## config.mk

```make
export PLATFORM = asap7
export DESIGN_NAME = dmem_access_ctrl
export DESIGN_NICKNAME = d
export VERILOG_FILES = /design/src/rtl/dmem_access_ctrl.sv
export SDC_FILE = /design/constraint.sdc
export NUM_CORES = 1
export LEC_CHECK = 0
export ABC_AREA = 1
export BUFFER_PORTS_ARGS = -buffer_cell BUFx3_ASAP7_75t_R
export CAP_MARGIN = 0
export CORE_UTILIZATION = 49
export CORNER = WC
export CTS_BUF_LIST = BUFx8_ASAP7_75t_R BUFx16f_ASAP7_75t_R
export CTS_CLUSTER_SIZE = 16
export DETAILED_ROUTE_END_ITERATION = 6
export PLACE_DENSITY = 0.88
export SKIP_LAST_GASP = 1
export SYNTH_ARGS = -nofsm -noshare
export SYNTH_HDL_FRONTEND = slang
export SYNTH_SLANG_ARGS = --single-unit
```

## constraint.sdc

```tcl
# times in ps, capacitances in fF
create_clock -name clk -period 921 [get_ports clk]
set_clock_uncertainty 20 [all_clocks]
set_input_delay 92.1 -clock clk [delete_from_list [all_inputs] [get_ports clk]]
set_output_delay 92.1 -clock clk [all_outputs]
set_load 5 [all_outputs]
```

## src/rtl/dmem_access_ctrl.sv

```systemverilog
// dmem_access_ctrl
//   Sequences MEM-stage loads and stores onto a single-port data memory
//   whose latency varies. The pipeline is stalled until the memory
//   acknowledges the access or the timeout expires.
//
//   State table:
//     state | meaning
//     IDLE  | waiting for an aligned memory op; stall asserts in the accept cycle
//     BUSY  | access on the bus (mem_en high); waiting for mem_ack or timeout
//     RESP  | one cycle with stall low so the instruction leaves MEM; req ignored
//
//   Ports:
//     clk, reset            rising-edge clock, async active-high reset
//     req_*                 MEM-stage instruction (valid, opcode, byte addr, rt data)
//     stall, misalign       combinational pipeline controls
//     bus_err               one-cycle pulse when an access times out
//     mem_*                 memory request (en/we/be/addr/wdata) and response (rdata/ack)
//     ld_valid/opcode/data  right-aligned raw load result for the WB extension unit
module dmem_access_ctrl #(
    parameter int unsigned TIMEOUT_CYC = 255,
    parameter int unsigned CNT_W       = 16
) (
    input  logic        clk,
    input  logic        reset,
    input  logic        req_valid,
    input  logic [5:0]  req_opcode,
    input  logic [31:0] req_addr,
    input  logic [31:0] req_wdata,
    output logic        stall,
    output logic        misalign,
    output logic        bus_err,
    output logic        mem_en,
    output logic        mem_we,
    output logic [3:0]  mem_be,
    output logic [31:0] mem_addr,
    output logic [31:0] mem_wdata,
    input  logic [31:0] mem_rdata,
    input  logic        mem_ack,
    output logic        ld_valid,
    output logic [5:0]  ld_opcode,
    output logic [31:0] ld_data
);

    typedef enum logic [1:0] {
        IDLE = 2'd0,
        BUSY = 2'd1,
        RESP = 2'd2
    } state_t;

    localparam logic [1:0] SZ_B = 2'd0;
    localparam logic [1:0] SZ_H = 2'd1;
    localparam logic [1:0] SZ_W = 2'd2;

    localparam logic [CNT_W-1:0] TO_LAST = CNT_W'(TIMEOUT_CYC - 1);

    state_t state_q, state_d;

    logic [5:0]       op_q, op_d;
    logic [1:0]       a_q, a_d;
    logic [CNT_W-1:0] cnt_q, cnt_d;
    logic             mem_en_q, mem_en_d;
    logic             mem_we_q, mem_we_d;
    logic [3:0]       mem_be_q, mem_be_d;
    logic [31:0]      mem_addr_q, mem_addr_d;
    logic [31:0]      mem_wdata_q, mem_wdata_d;
    logic             ld_valid_q, ld_valid_d;
    logic [5:0]       ld_opcode_q, ld_opcode_d;
    logic [31:0]      ld_data_q, ld_data_d;
    logic             bus_err_q, bus_err_d;

    logic        is_load, is_store, is_mem, mis_c, accept, timeout_c;
    logic [1:0]  sz_c;
    logic [3:0]  be_c;
    logic [31:0] wdata_c;
    logic [31:0] ld_align;

    // Request decode
    always_comb begin
        is_load  = 1'b0;
        is_store = 1'b0;
        sz_c     = SZ_B;
        case (req_opcode)
            6'b100000, 6'b100100: begin is_load  = 1'b1; sz_c = SZ_B; end
            6'b100001, 6'b100101: begin is_load  = 1'b1; sz_c = SZ_H; end
            6'b100011, 6'b100111: begin is_load  = 1'b1; sz_c = SZ_W; end
            6'b101000:            begin is_store = 1'b1; sz_c = SZ_B; end
            6'b101001:            begin is_store = 1'b1; sz_c = SZ_H; end
            6'b101011:            begin is_store = 1'b1; sz_c = SZ_W; end
            default: ;
        endcase
    end

    assign is_mem = is_load | is_store;
    assign mis_c  = ((sz_c == SZ_H) && req_addr[0]) ||
                    ((sz_c == SZ_W) && (req_addr[1:0] != 2'b00));
    assign accept = (state_q == IDLE) && req_valid && is_mem && !mis_c;
    assign timeout_c = (cnt_q == TO_LAST);

    // Lane generation; loads share the byte enables but never drive data
    always_comb begin
        be_c    = 4'b1111;
        wdata_c = 32'h0;
        case (sz_c)
            SZ_B: begin
                be_c    = 4'b0001 << req_addr[1:0];
                wdata_c = {4{req_wdata[7:0]}};
            end
            SZ_H: begin
                be_c    = req_addr[1] ? 4'b1100 : 4'b0011;
                wdata_c = {2{req_wdata[15:0]}};
            end
            default: begin
                be_c    = 4'b1111;
                wdata_c = req_wdata;
            end
        endcase
        if (!is_store) begin
            wdata_c = 32'h0;
        end
    end

    // Load right-alignment; op_q[1:0] encodes size for every load opcode
    always_comb begin
        ld_align = mem_rdata;
        case (op_q[1:0])
            2'b00:   ld_align = {24'h0, mem_rdata[{a_q, 3'b000} +: 8]};
            2'b01:   ld_align = {16'h0, a_q[1] ? mem_rdata[31:16] : mem_rdata[15:0]};
            default: ld_align = mem_rdata;
        endcase
    end

    // State and datapath registers
    always_ff @(posedge clk or posedge reset) begin
        if (reset) begin
            state_q     <= IDLE;
            op_q        <= 6'h0;
            a_q         <= 2'b00;
            cnt_q       <= '0;
            mem_en_q    <= 1'b0;
            mem_we_q    <= 1'b0;
            mem_be_q    <= 4'h0;
            mem_addr_q  <= 32'h0;
            mem_wdata_q <= 32'h0;
            ld_valid_q  <= 1'b0;
            ld_opcode_q <= 6'h0;
            ld_data_q   <= 32'h0;
            bus_err_q   <= 1'b0;
        end else begin
            state_q     <= state_d;
            op_q        <= op_d;
            a_q         <= a_d;
            cnt_q       <= cnt_d;
            mem_en_q    <= mem_en_d;
            mem_we_q    <= mem_we_d;
            mem_be_q    <= mem_be_d;
            mem_addr_q  <= mem_addr_d;
            mem_wdata_q <= mem_wdata_d;
            ld_valid_q  <= ld_valid_d;
            ld_opcode_q <= ld_opcode_d;
            ld_data_q   <= ld_data_d;
            bus_err_q   <= bus_err_d;
        end
    end

    // Next-state logic; an ack wins over a timeout in the same cycle
    always_comb begin
        state_d = state_q;
        case (state_q)
            IDLE:    if (accept) state_d = BUSY;
            BUSY:    if (mem_ack || timeout_c) state_d = RESP;
            RESP:    state_d = IDLE;
            default: state_d = IDLE;
        endcase
    end

    // Registered output and datapath next values
    always_comb begin
        op_d        = op_q;
        a_d         = a_q;
        cnt_d       = cnt_q;
        mem_en_d    = mem_en_q;
        mem_we_d    = mem_we_q;
        mem_be_d    = mem_be_q;
        mem_addr_d  = mem_addr_q;
        mem_wdata_d = mem_wdata_q;
        ld_valid_d  = 1'b0;
        ld_opcode_d = ld_opcode_q;
        ld_data_d   = ld_data_q;
        bus_err_d   = 1'b0;
        case (state_q)
            IDLE: begin
                if (accept) begin
                    op_d        = req_opcode;
                    a_d         = req_addr[1:0];
                    cnt_d       = '0;
                    mem_en_d    = 1'b1;
                    mem_we_d    = is_store;
                    mem_be_d    = be_c;
                    mem_addr_d  = {req_addr[31:2], 2'b00};
                    mem_wdata_d = wdata_c;
                end
            end
            BUSY: begin
                cnt_d = cnt_q + 1'b1;
                if (mem_ack) begin
                    mem_en_d = 1'b0;
                    // Loads are 100xxx, stores 101xxx
                    if (!op_q[3]) begin
                        ld_valid_d  = 1'b1;
                        ld_opcode_d = op_q;
                        ld_data_d   = ld_align;
                    end
                end else if (timeout_c) begin
                    mem_en_d  = 1'b0;
                    bus_err_d = 1'b1;
                end
            end
            RESP: begin
                cnt_d = '0;
            end
            default: ;
        endcase
    end

    // Combinational pipeline controls; forced low while reset is held
    always_comb begin
        stall    = 1'b0;
        misalign = 1'b0;
        if (!reset) begin
            stall    = accept || (state_q == BUSY);
            misalign = (state_q == IDLE) && req_valid && is_mem && mis_c;
        end
    end

    assign mem_en    = mem_en_q;
    assign mem_we    = mem_we_q;
    assign mem_be    = mem_be_q;
    assign mem_addr  = mem_addr_q;
    assign mem_wdata = mem_wdata_q;
    assign ld_valid  = ld_valid_q;
    assign ld_opcode = ld_opcode_q;
    assign ld_data   = ld_data_q;
    assign bus_err   = bus_err_q;

endmodule

```

==> reports/qor.yml, run 1 <==
r2r-start: "state_q[1]$_DFFE_PP0P_"
syn_area_sq_um: 109
cts_made_buffers: 17
drive_gt1_share_pct: 30.9
arrival_ps: 564
pin_count: 218
synthesis.instances: 795
mostFrequentLayoutCell: "BUFx3"
fp.dieArea_sq_um: 286
nets: 1272
finalCritPeriodShare_pct: 73.4
area_delta_synth_final_pct: 32.5
n_antenna_cell: 0
num_vias: 8207
grt_pass1_vias: 7851
portBuffers: 214
crit_path_max_incr_delay_ps: 122
max-vdd-ir-drop_uv: 1950
dr.pass1.iters: 4
drt-wirelength-per-cell_um: 1.86
synth.distinct_cells: 32
drt-m2-wl_um: 854
die_y_um: 16.9
finalMaxSlewViolations: 31
grt_first_pass_wirelength_um: 3860
ctsRootBufferMaster: "BUFx8"
post-route-drc-count: 0
outcome: "complete, but fails checks"
relSlewSlack_pct: -7.83
crit_slowest_cell: "DFFASRHQNx1"
num-fill-cells: 1034
final_cell_mix: "BUFx3, INVx1, DFFASRHQNx1, TIEHIx1, NAND2x1"
gp_congestion: 0.568
fmax_ghz: 1.48
crit_top_cell: "NAND2x2"
fin_hold_ws_ps: 4.90
wl_m4_um: 299
seq_area_sq_um: 50.4
postRouteAntennaNets: 0
crit_buf_inv: 2
cp_top_family: "simple AND/OR/NAND/NOR gates"
cp-end-kind: "output pin"
required_ps: 809
cts_resized: 0
tightest_slew_ps: 345
grt_usage_pct: 10.5
seq_area_frac_synth_pct: 46.3
rsz0062_at_grt: "false"
tns_ps: 0
p_per_area_mw_per_mm2: 3980
avgSynthCellArea_sq_um: 0.137
hold_class: "in2reg"
synth_seq_cells: 133
critPathLaunchType: "flop"
hold_path_startpoint: "req_addr[8]"
cp_max_fo: 34
yosysWarnings: 1
clock-sinks: 133
hold_viol_final: 0
clk_pin_slew_ps: 21
dpl.hpwl_um: 1740
cts_tree: "done"
first_iter_violations: 161
vias_per_cell: 6.38
crit_type: "reg2out"
violations: "max-slew violations"
m3WireLength_um: 1120
setup_viol: 0
clkLatencyLatePin_ps: 112
cts_buffer_depth: 2
die_w_um: 16.9
fin_crit_ps: 676
grt_start_max_net_pins: 86
grt_overflow: 0
fp-row-count: 54
h-tree-depth: 4
p_leak_nw: 1540
fp.coreArea_sq_um: 217
initial_core_util_pct: 50.3
path_cells: "NAND2x2 -> NOR2x1 -> NAND2x1 -> NOR2x2 -> NAND2x2 -> INVx1 -> OA21x2 -> BUFx3"
wl_um: 2390
crit_start: "state_q[1]$_DFFE_PP0P_"
multi_input_area_sq_um: 47.2
max_cap_violations: 0
-- area by class of cell --
| cell class | instances | share of cell area (%) |
|---|---|---|
| Clock buffer | 17 | 3.68 |
| Tie cell | 136 | 4.13 |
| Inverter | 157 | 4.87 |
| Sequential cell | 133 | 35.0 |
| Multi-Input combinational cell | 460 | 32.7 |
| Timing Repair Buffer | 261 | 15.5 |
| Tap cell | 108 | 2.18 |
| Clock inverter | 15 | 1.97 |
-- metrics by stage --
step                      instances  power, W  worst slack [ps]  utilization [%]  instance area, sq um
after global placement         1213  0.000392               245             61.4                   133
after floorplan                 929  0.000326               243                -                   115
after detailed placement       1213  0.000395               236             61.4                   133
final                          1287  0.000573               245             66.6                   144
after global routing           1287  0.000592               224             66.6                   144
after CTS                      1285  0.000575               246             66.5                   144
-- report_power, final --
part           internal (W)  leakage (nW)  switching, W
Clock              0.000106           145     0.0000721
Sequential         0.000155           283     0.0000159
Combinational     0.0000876          1110      0.000135
Total              0.000348          1540      0.000223
-- what timing repair did --
item,CTS,global route
hold buffers,40,2
setup buffers,0,0
hold endpoints to repair,42,2
-- layer usage --
metal | part of all wire (%) | track usage (%) | up-vias
M3 | 47 | 20.0 | 597
M5 | 5.0 | 3.39 | 2
M1 | - | - | 3106
M7 | 0 | 0 | -
M6 | 0 | 0 | 0
M4 | 13 | 4.57 | 136
M2 | 36 | 23.7 | 4366
-- flip-flops by register name, summed over array words and instances (netlist names), 4 cells and up --
register and cells:
mem_be 4, op_q 6, cnt_q 16, ld_data 32, mem_addr 30, mem_wdata 32
ld_opcode 5
-- synthesized netlist by cell type, drive strengths merged --
cell type | number | area [sq um]
INV | 157 | 6.97
DFFASRHQN | 133 | 50.4
NAND2 | 89 | 8.08
OAI21 | 73 | 8.51
AO21 | 64 | 5.60
NOR2 | 58 | 5.42
BUF | 43 | 4.16
AND3 | 42 | 3.69
AND2 | 35 | 3.06
AOI21 | 31 | 3.62
AO22 | 16 | 2.10
AOI22 | 16 | 2.33
NAND3 | 14 | 2.38
OA21 | 12 | 1.22
OR3 | 4 | 0.350
XOR2 | 2 | 0.321
AND4 | 1 | 0.102
NOR3 | 1 | 0.160
OR2 | 1 | 0.0875
TIEHI | 1 | 0.0437
TIELO | 1 | 0.0437
XNOR2 | 1 | 0.160
-- path summary, 6_finish.rpt --
| kind | end | slack [ps] | cells after the start |
|---|---|---|---|
| worst max-delay path | stall | 245 | 8 |
| worst min-delay path | mem_addr[8]$_DFFE_PP0P_ | 5 | 3 |
| worst max register to register | mem_wdata[17]$_DFFE_PP0P_ | 265 | 8 |
| worst min register to register | ld_data[3]$_DFFE_PP0P_ | 64 | 1 |
| max in group asynchronous | mem_wdata[21]$_DFFE_PP0P_ | 639 | 4 |
| min in group asynchronous | ld_opcode[1]$_DFFE_PP0P_ | 9 | 3 |
-- kinds of logic (layout without fill, tap and decap cells) --
logic type             Yosys count  in the layout  share of synthesized area (%)
AND/OR/NAND/NOR                245            245                           21.4
XOR/XNOR                         3              3                          0.442
AO/OA/AOI/OAI                  212            212                           21.5
other                            2            136                         0.0804
buffers and inverters          200            450                           10.2
flip-flops                     133            133                           46.3
-- worst reg2reg max path: cells and delay by family (launching register included) --
kind | cells | stage delay [ps]
flip-flops | 1 | 122
buffers and inverters | 1 | 103
AND/OR/NAND/NOR | 6 | 348
AO/OA/AOI/OAI | 1 | 22
Power figures use the tool's default switching activity.
==> inputs of run 2 (changes only) <==
--- a/config.mk
+++ b/config.mk
@@ -5,7 +5,7 @@
 export SDC_FILE = /design/constraint.sdc
 export NUM_CORES = 1
 export LEC_CHECK = 0
-export ABC_AREA = 1
+export ABC_AREA = 0
 export BUFFER_PORTS_ARGS = -buffer_cell BUFx3_ASAP7_75t_R
 export CAP_MARGIN = 0
 export CORE_UTILIZATION = 49
@@ -13,7 +13,7 @@
 export CTS_BUF_LIST = BUFx8_ASAP7_75t_R BUFx16f_ASAP7_75t_R
 export CTS_CLUSTER_SIZE = 16
 export DETAILED_ROUTE_END_ITERATION = 6
-export PLACE_DENSITY = 0.88
+export PLACE_DENSITY = 0.89
 export SKIP_LAST_GASP = 1
 export SYNTH_ARGS = -nofsm -noshare
 export SYNTH_HDL_FRONTEND = slang
==> constraint.sdc (replaced) <==
# times in ps, capacitances in fF
create_clock -name clk -period 550 [get_ports clk]
set_clock_uncertainty 20 [all_clocks]
set_input_delay 55 -clock clk [delete_from_list [all_inputs] [get_ports clk]]
set_output_delay 55 -clock clk [all_outputs]
set_load 5 [all_outputs]
==> reports/qor.yml, run 2 <==
outcome: "finished clean"
area_delta_synth_final_pct: 38.4
gp_congestion: 0.589
p_leak_nw: 1580
clock-sinks: 133
crit_buf_inv: 2
die_w_um: 16.4
n_antenna_cell: 0
synthTopCellsByCount: "DFFASRHQNx1, INVx1, OA21x2"
async_flop_share_pct: 100
pre_cts_ws_ps: 70.0
syn_area_sq_um: 102
drt-m2-wl_um: 784
fmax_ghz: 1.91
final_cell_mix: "BUFx3, DFFASRHQNx1, TIEHIx1"
relSlewSlack_pct: 21.3
finalMaxSlewViolations: 0
wl_um: 2540
dpl.hpwl_um: 1800
mostFrequentLayoutCell: "BUFx3"
cts_tree: "done"
finalCritPeriodShare_pct: 95.4
dp_cells: 1159
dr.pass1.iters: 4
critPathLaunchType: "flop"
crit_slowest_cell: "DFFASRHQNx1"
grt_usage_pct: 11.6
setup_slack_ps: 25.1
path_cells: "NAND2x1 -> AOI21x1 -> AND4x1 -> BUFx6f -> OA21x2 -> BUFx3"
cp_max_fo: 22
vias_per_cell: 6.60
initial_core_util_pct: 49.6
h-tree-depth: 4
tns_ps: 0
drt-wirelength-per-cell_um: 1.97
post-route-drc-count: 0
die_y_um: 16.4
final_core_util_pct: 68.6
crit_path_max_incr_delay_ps: 97
drive_gt1_share_pct: 46.4
synth_top_area_share_pct: 49.5
grt_first_pass_wirelength_um: 3980
num_vias: 8485
yosysWarnings: 1
cp-end-kind: "output pin"
synthesis.instances: 736
required_ps: 475
max-vdd-ir-drop_uv: 2880
fin_crit_ps: 525
grt_start_max_net_pins: 56
max_cap_violations: 0
cts_buffer_depth: 2
p_per_area_mw_per_mm2: 6490
fp-row-count: 53
wl_m4_um: 401
postRouteAntennaNets: 0
fp.coreArea_sq_um: 206
cp_top_family: "flip-flops"
clkLatencyLatePin_ps: 111
hold_class: "in2reg"
first_iter_violations: 208
synthTopCellsByArea: "DFFASRHQNx1, OA21x2, AO21x1"
synth.distinct_cells: 36
avgSynthCellArea_sq_um: 0.138
seq_area_frac_synth_pct: 49.5
fin_cells: 1286
clk_pin_slew_ps: 18
portBuffers: 214
setup_viol: 0
pin_count: 218
rsz0062_at_grt: "false"
ctsRootBufferMaster: "BUFx8"
tightest_slew_ps: 252
hold_viol_final: 0
fp.dieArea_sq_um: 270
grt_pass1_vias: 7943
finalPower_w: 0.000915
yosysTopAreaCell: "DFFASRHQNx1"
synth_seq_cells: 133
grt_overflow: 0
ys.flop_type: "DFFASRHQNx1"
arrival_ps: 450
nets: 1273
cts_made_buffers: 17
crit_type: "reg2out"
m3WireLength_um: 1250
run 2: cell count changes after synthesis, moves of 9 or more:
cell | previous run | this run
AO221x1 | 0 | 9
INVx1 | 151 | 133
NAND2x1 | 84 | 27
AO21x1 | 64 | 78
AOI22x1 | 16 | 1
NAND3x1 | 13 | 0
OAI21x1 | 73 | 8
AOI21x1 | 31 | 8
OR2x2 | 1 | 39
OA21x2 | 12 | 79
AND2x2 | 35 | 54
NOR2x1 | 52 | 7
run 2: cell type report:
cell class / instances / area, sq um
Clock buffer: 20 / 5.83
Clock inverter: 12 / 0.962
Fill cell: 953 / 64.5
Inverter: 133 / 5.89
Multi-Input combinational cell: 420 / 41.7
Sequential cell: 133 / 50.4
Tap cell: 106 / 3.09
Tie cell: 136 / 5.95
Timing Repair Buffer: 326 / 27.2
run 2: worst reg2reg max path: cells and delay by family, from the launching register on:
family	cells	stage delay (ps)
flip-flops	1	98
AO/OA/AOI/OAI	1	33
buffers and inverters	2	152
AND/OR/NAND/NOR	3	148
run 2: logic make-up (layout without fill, tap and decap cells):
| family | count (synthesis) | count (layout) | synth area share, % |
|---|---|---|---|
| AO/OA/AOI/OAI | 222 | 222 | 23.4 |
| XOR/XNOR | 2 | 2 | 0.315 |
| buffers and inverters | 181 | 491 | 9.53 |
| flip-flops | 133 | 133 | 49.5 |
| other | 2 | 136 | 0.0858 |
| AND/OR/NAND/NOR | 196 | 196 | 17.2 |
run 2: path summary, 6_finish.rpt:
| check | from | end | slack [ps] | cells after the start |
|---|---|---|---|---|
| max | state_q[0]$_DFFE_PP0P_ | stall | 25 | 6 |
| min | mem_rdata[17] | ld_data[17]$_DFFE_PP0P_ | 3 | 4 |
| max reg2reg | state_q[1]$_DFFE_PP0P_ | ld_data[4]$_DFFE_PP0P_ | 63 | 6 |
| min reg2reg | mem_be[2]$_DFFE_PP0P_ | mem_be[2]$_DFFE_PP0P_ | 63 | 1 |
| max in group asynchronous | reset | mem_wdata[1]$_DFFE_PP0P_ | 291 | 5 |
| min in group asynchronous | reset | mem_addr[3]$_DFFE_PP0P_ | 7 | 4 |
run 2: routing by layer:
metal / global-route usage [%] / vias up
M7: 0 / -
M6: 0 / 0
M5: 3.32 / 2
M4: 5.35 / 128
M3: 23.5 / 747
M2: 24.8 / 4459
M1: - / 3149
run 2: what timing repair did:
item	CTS	global route
hold buffers	88	5
hold endpoints to repair	124	5
gates resized for setup	1	2
endpoints found under the setup margin	1	1
setup buffers	2	0
gates cloned	0	0
run 2: through the flow:
step | cell area [sq um] | hold WS (ps)
final | 141 | 2.89
after global routing | 141 | 0.675
after global placement | 127 | 62.5
after detailed placement | 127 | 62.5
after CTS | 141 | 0.168
after floorplan | 108 | 44.8
run 2: where the power goes:
group	internal, W	switching [W]	total [W]	leakage (nW)
Clock	0.000184	0.000103	0.000287	141
Sequential	0.000257	0.0000206	0.000278	298
Combinational	0.000154	0.000195	0.000351	1140
==> inputs of run 3 (changes only) <==
--- a/config.mk
+++ b/config.mk
@@ -8,12 +8,12 @@
 export ABC_AREA = 0
 export BUFFER_PORTS_ARGS = -buffer_cell BUFx3_ASAP7_75t_R
 export CAP_MARGIN = 0
-export CORE_UTILIZATION = 49
+export CORE_UTILIZATION = 37
 export CORNER = WC
 export CTS_BUF_LIST = BUFx8_ASAP7_75t_R BUFx16f_ASAP7_75t_R
 export CTS_CLUSTER_SIZE = 16
 export DETAILED_ROUTE_END_ITERATION = 6
-export PLACE_DENSITY = 0.89
+export PLACE_DENSITY = 0.73
 export SKIP_LAST_GASP = 1
 export SYNTH_ARGS = -nofsm -noshare
 export SYNTH_HDL_FRONTEND = slang
==> reports/qor.yml, run 3 (synthesized netlist as in run 2, its figures left out) <==
area_delta_synth_final_pct: 39.6
grt_overflow: 0
max-vdd-ir-drop_uv: 3780
fp.coreArea_sq_um: 272
wl_um: 2600
fin_crit_ps: 522
ctsRootBufferMaster: "BUFx8"
pin_count: 218
drt-wirelength-per-cell_um: 1.99
h-tree-depth: 4
cp_max_fo: 10
crit_path_max_incr_delay_ps: 110
cp_top_family: "simple AND/OR/NAND/NOR gates"
mostFrequentLayoutCell: "BUFx3"
pre_cts_ws_ps: 58.1
postRouteAntennaNets: 0
max_cap_violations: 0
tightest_slew_ps: 252
finalCritPeriodShare_pct: 94.8
p_leak_nw: 1590
outcome: "finished clean"
setup_slack_ps: 28.5
hold_viol_final: 0
crit_type: "reg2out"
fmax_ghz: 1.92
fp-row-count: 61
crit_buf_inv: 1
crit_slowest_cell: "DFFASRHQNx1"
grt_start_max_net_pins: 100
post-route-drc-count: 0
clock-sinks: 133
initial_core_util_pct: 37.4
nets: 1282
clk_pin_slew_ps: 20
drive_gt1_share_pct: 46.9
grt_usage_pct: 9.08
cts_made_buffers: 17
setup_viol: 0
first_iter_violations: 180
clkLatencyLatePin_ps: 112
fin_hold_ws_ps: 2.13
relSlewSlack_pct: 21.3
grt_first_pass_wirelength_um: 4020
arrival_ps: 447
critPathLaunchType: "flop"
rsz0062_at_grt: "false"
num_vias: 8485
n_antenna_cell: 0
dr.pass1.iters: 4
hold_class: "in2reg"
dpl.hpwl_um: 1840
required_ps: 475
finalMaxSlewViolations: 0
path_cells: "NAND2x1 -> AOI21x1 -> AND4x2 -> OA21x2 -> BUFx3"
tns_ps: 0
die_w_um: 18.6
cts_buffer_depth: 2
fp.dieArea_sq_um: 346
vias_per_cell: 6.47
p_per_area_mw_per_mm2: 6420
grt_pass1_vias: 7857
gp_congestion: 0.544
final_cell_mix: "BUFx3, DFFASRHQNx1, TIEHIx1"
cp-end-kind: "output pin"
num-fill-cells: 1368
cts_tree: "done"
die_y_um: 18.6
portBuffers: 214
[run 3: cell count changes in the layout (fill, tap and decap cells not counted), sizes merged]
cell	previous run	this run
INV	145	147
BUF	346	352
CKINVDC	0	1
[run 3: layout make-up]
class	instances	area (sq um)	share of cell area (%)
Sequential cell	133	50.4	35.4
Multi-Input combinational cell	420	41.8	29.4
Timing Repair Buffer	335	27.9	19.6
Tie cell	136	5.95	4.18
Inverter	133	5.89	4.14
Clock buffer	17	5.31	3.73
Tap cell	122	3.56	2.50
Clock inverter	15	1.52	1.07
[run 3: worst paths after layout]
path | from | to | slack [ps] | depth (start not counted)
worst max-delay path | state_q[0]$_DFFE_PP0P_ | stall | 28 | 5
worst min-delay path | req_wdata[3] | mem_wdata[3]$_DFFE_PP0P_ | 2 | 4
worst max register to register | state_q[1]$_DFFE_PP0P_ | ld_data[7]$_DFFE_PP0P_ | 35 | 7
worst min register to register | mem_be[2]$_DFFE_PP0P_ | mem_be[2]$_DFFE_PP0P_ | 64 | 1
max in group asynchronous | reset | cnt_q[1]$_DFFE_PP0P_ | 272 | 6
min in group asynchronous | reset | ld_data[20]$_DFFE_PP0P_ | 24 | 5
[run 3: per-stage QoR]
step	power, W	cells	utilization [%]	area [sq um]
after detailed placement	0.000622	1175	47.0	128
after global routing	0.000942	1311	52.3	142
after global placement	0.000620	1175	47.0	128
after CTS	0.000918	1308	52.2	142
final	0.000913	1311	52.3	142
after floorplan	0.000510	870	-	108
[run 3: layer usage]
layer	track usage (%)	vias to the layer above	routed length, um
M1	-	3167	-
M2	20.7	4553	939
M3	17.1	661	1210
M4	4.48	104	368
M5	2.67	0	88
M6	0	0	0
M7	0	-	0
[run 3: worst register-to-register path, stage by stage, from the launching register on]
cell         delay (ps)
DFFASRHQNx1          98
BUFx2                43
BUFx2                42
NAND2x1              28
OR3x1                40
BUFx2                97
OR2x2                77
OA21x2               33
[run 3: what timing repair did]
item                       4_1_cts  5_1_grt
cloned                           0        0
pin swaps                        0        0
hold buffers                    99        3
setup buffers                    2        0
gates resized for setup          0        2
hold endpoints to repair       114        3
setup endpoints to repair        1        1
[run 3: report_power, final]
group / switching, W / internal [W] / total (W)
Combinational: 0.000196 / 0.000155 / 0.000353
Clock: 0.000112 / 0.000173 / 0.000285
Sequential: 0.0000191 / 0.000257 / 0.000276
Total: 0.000327 / 0.000585 / 0.000913
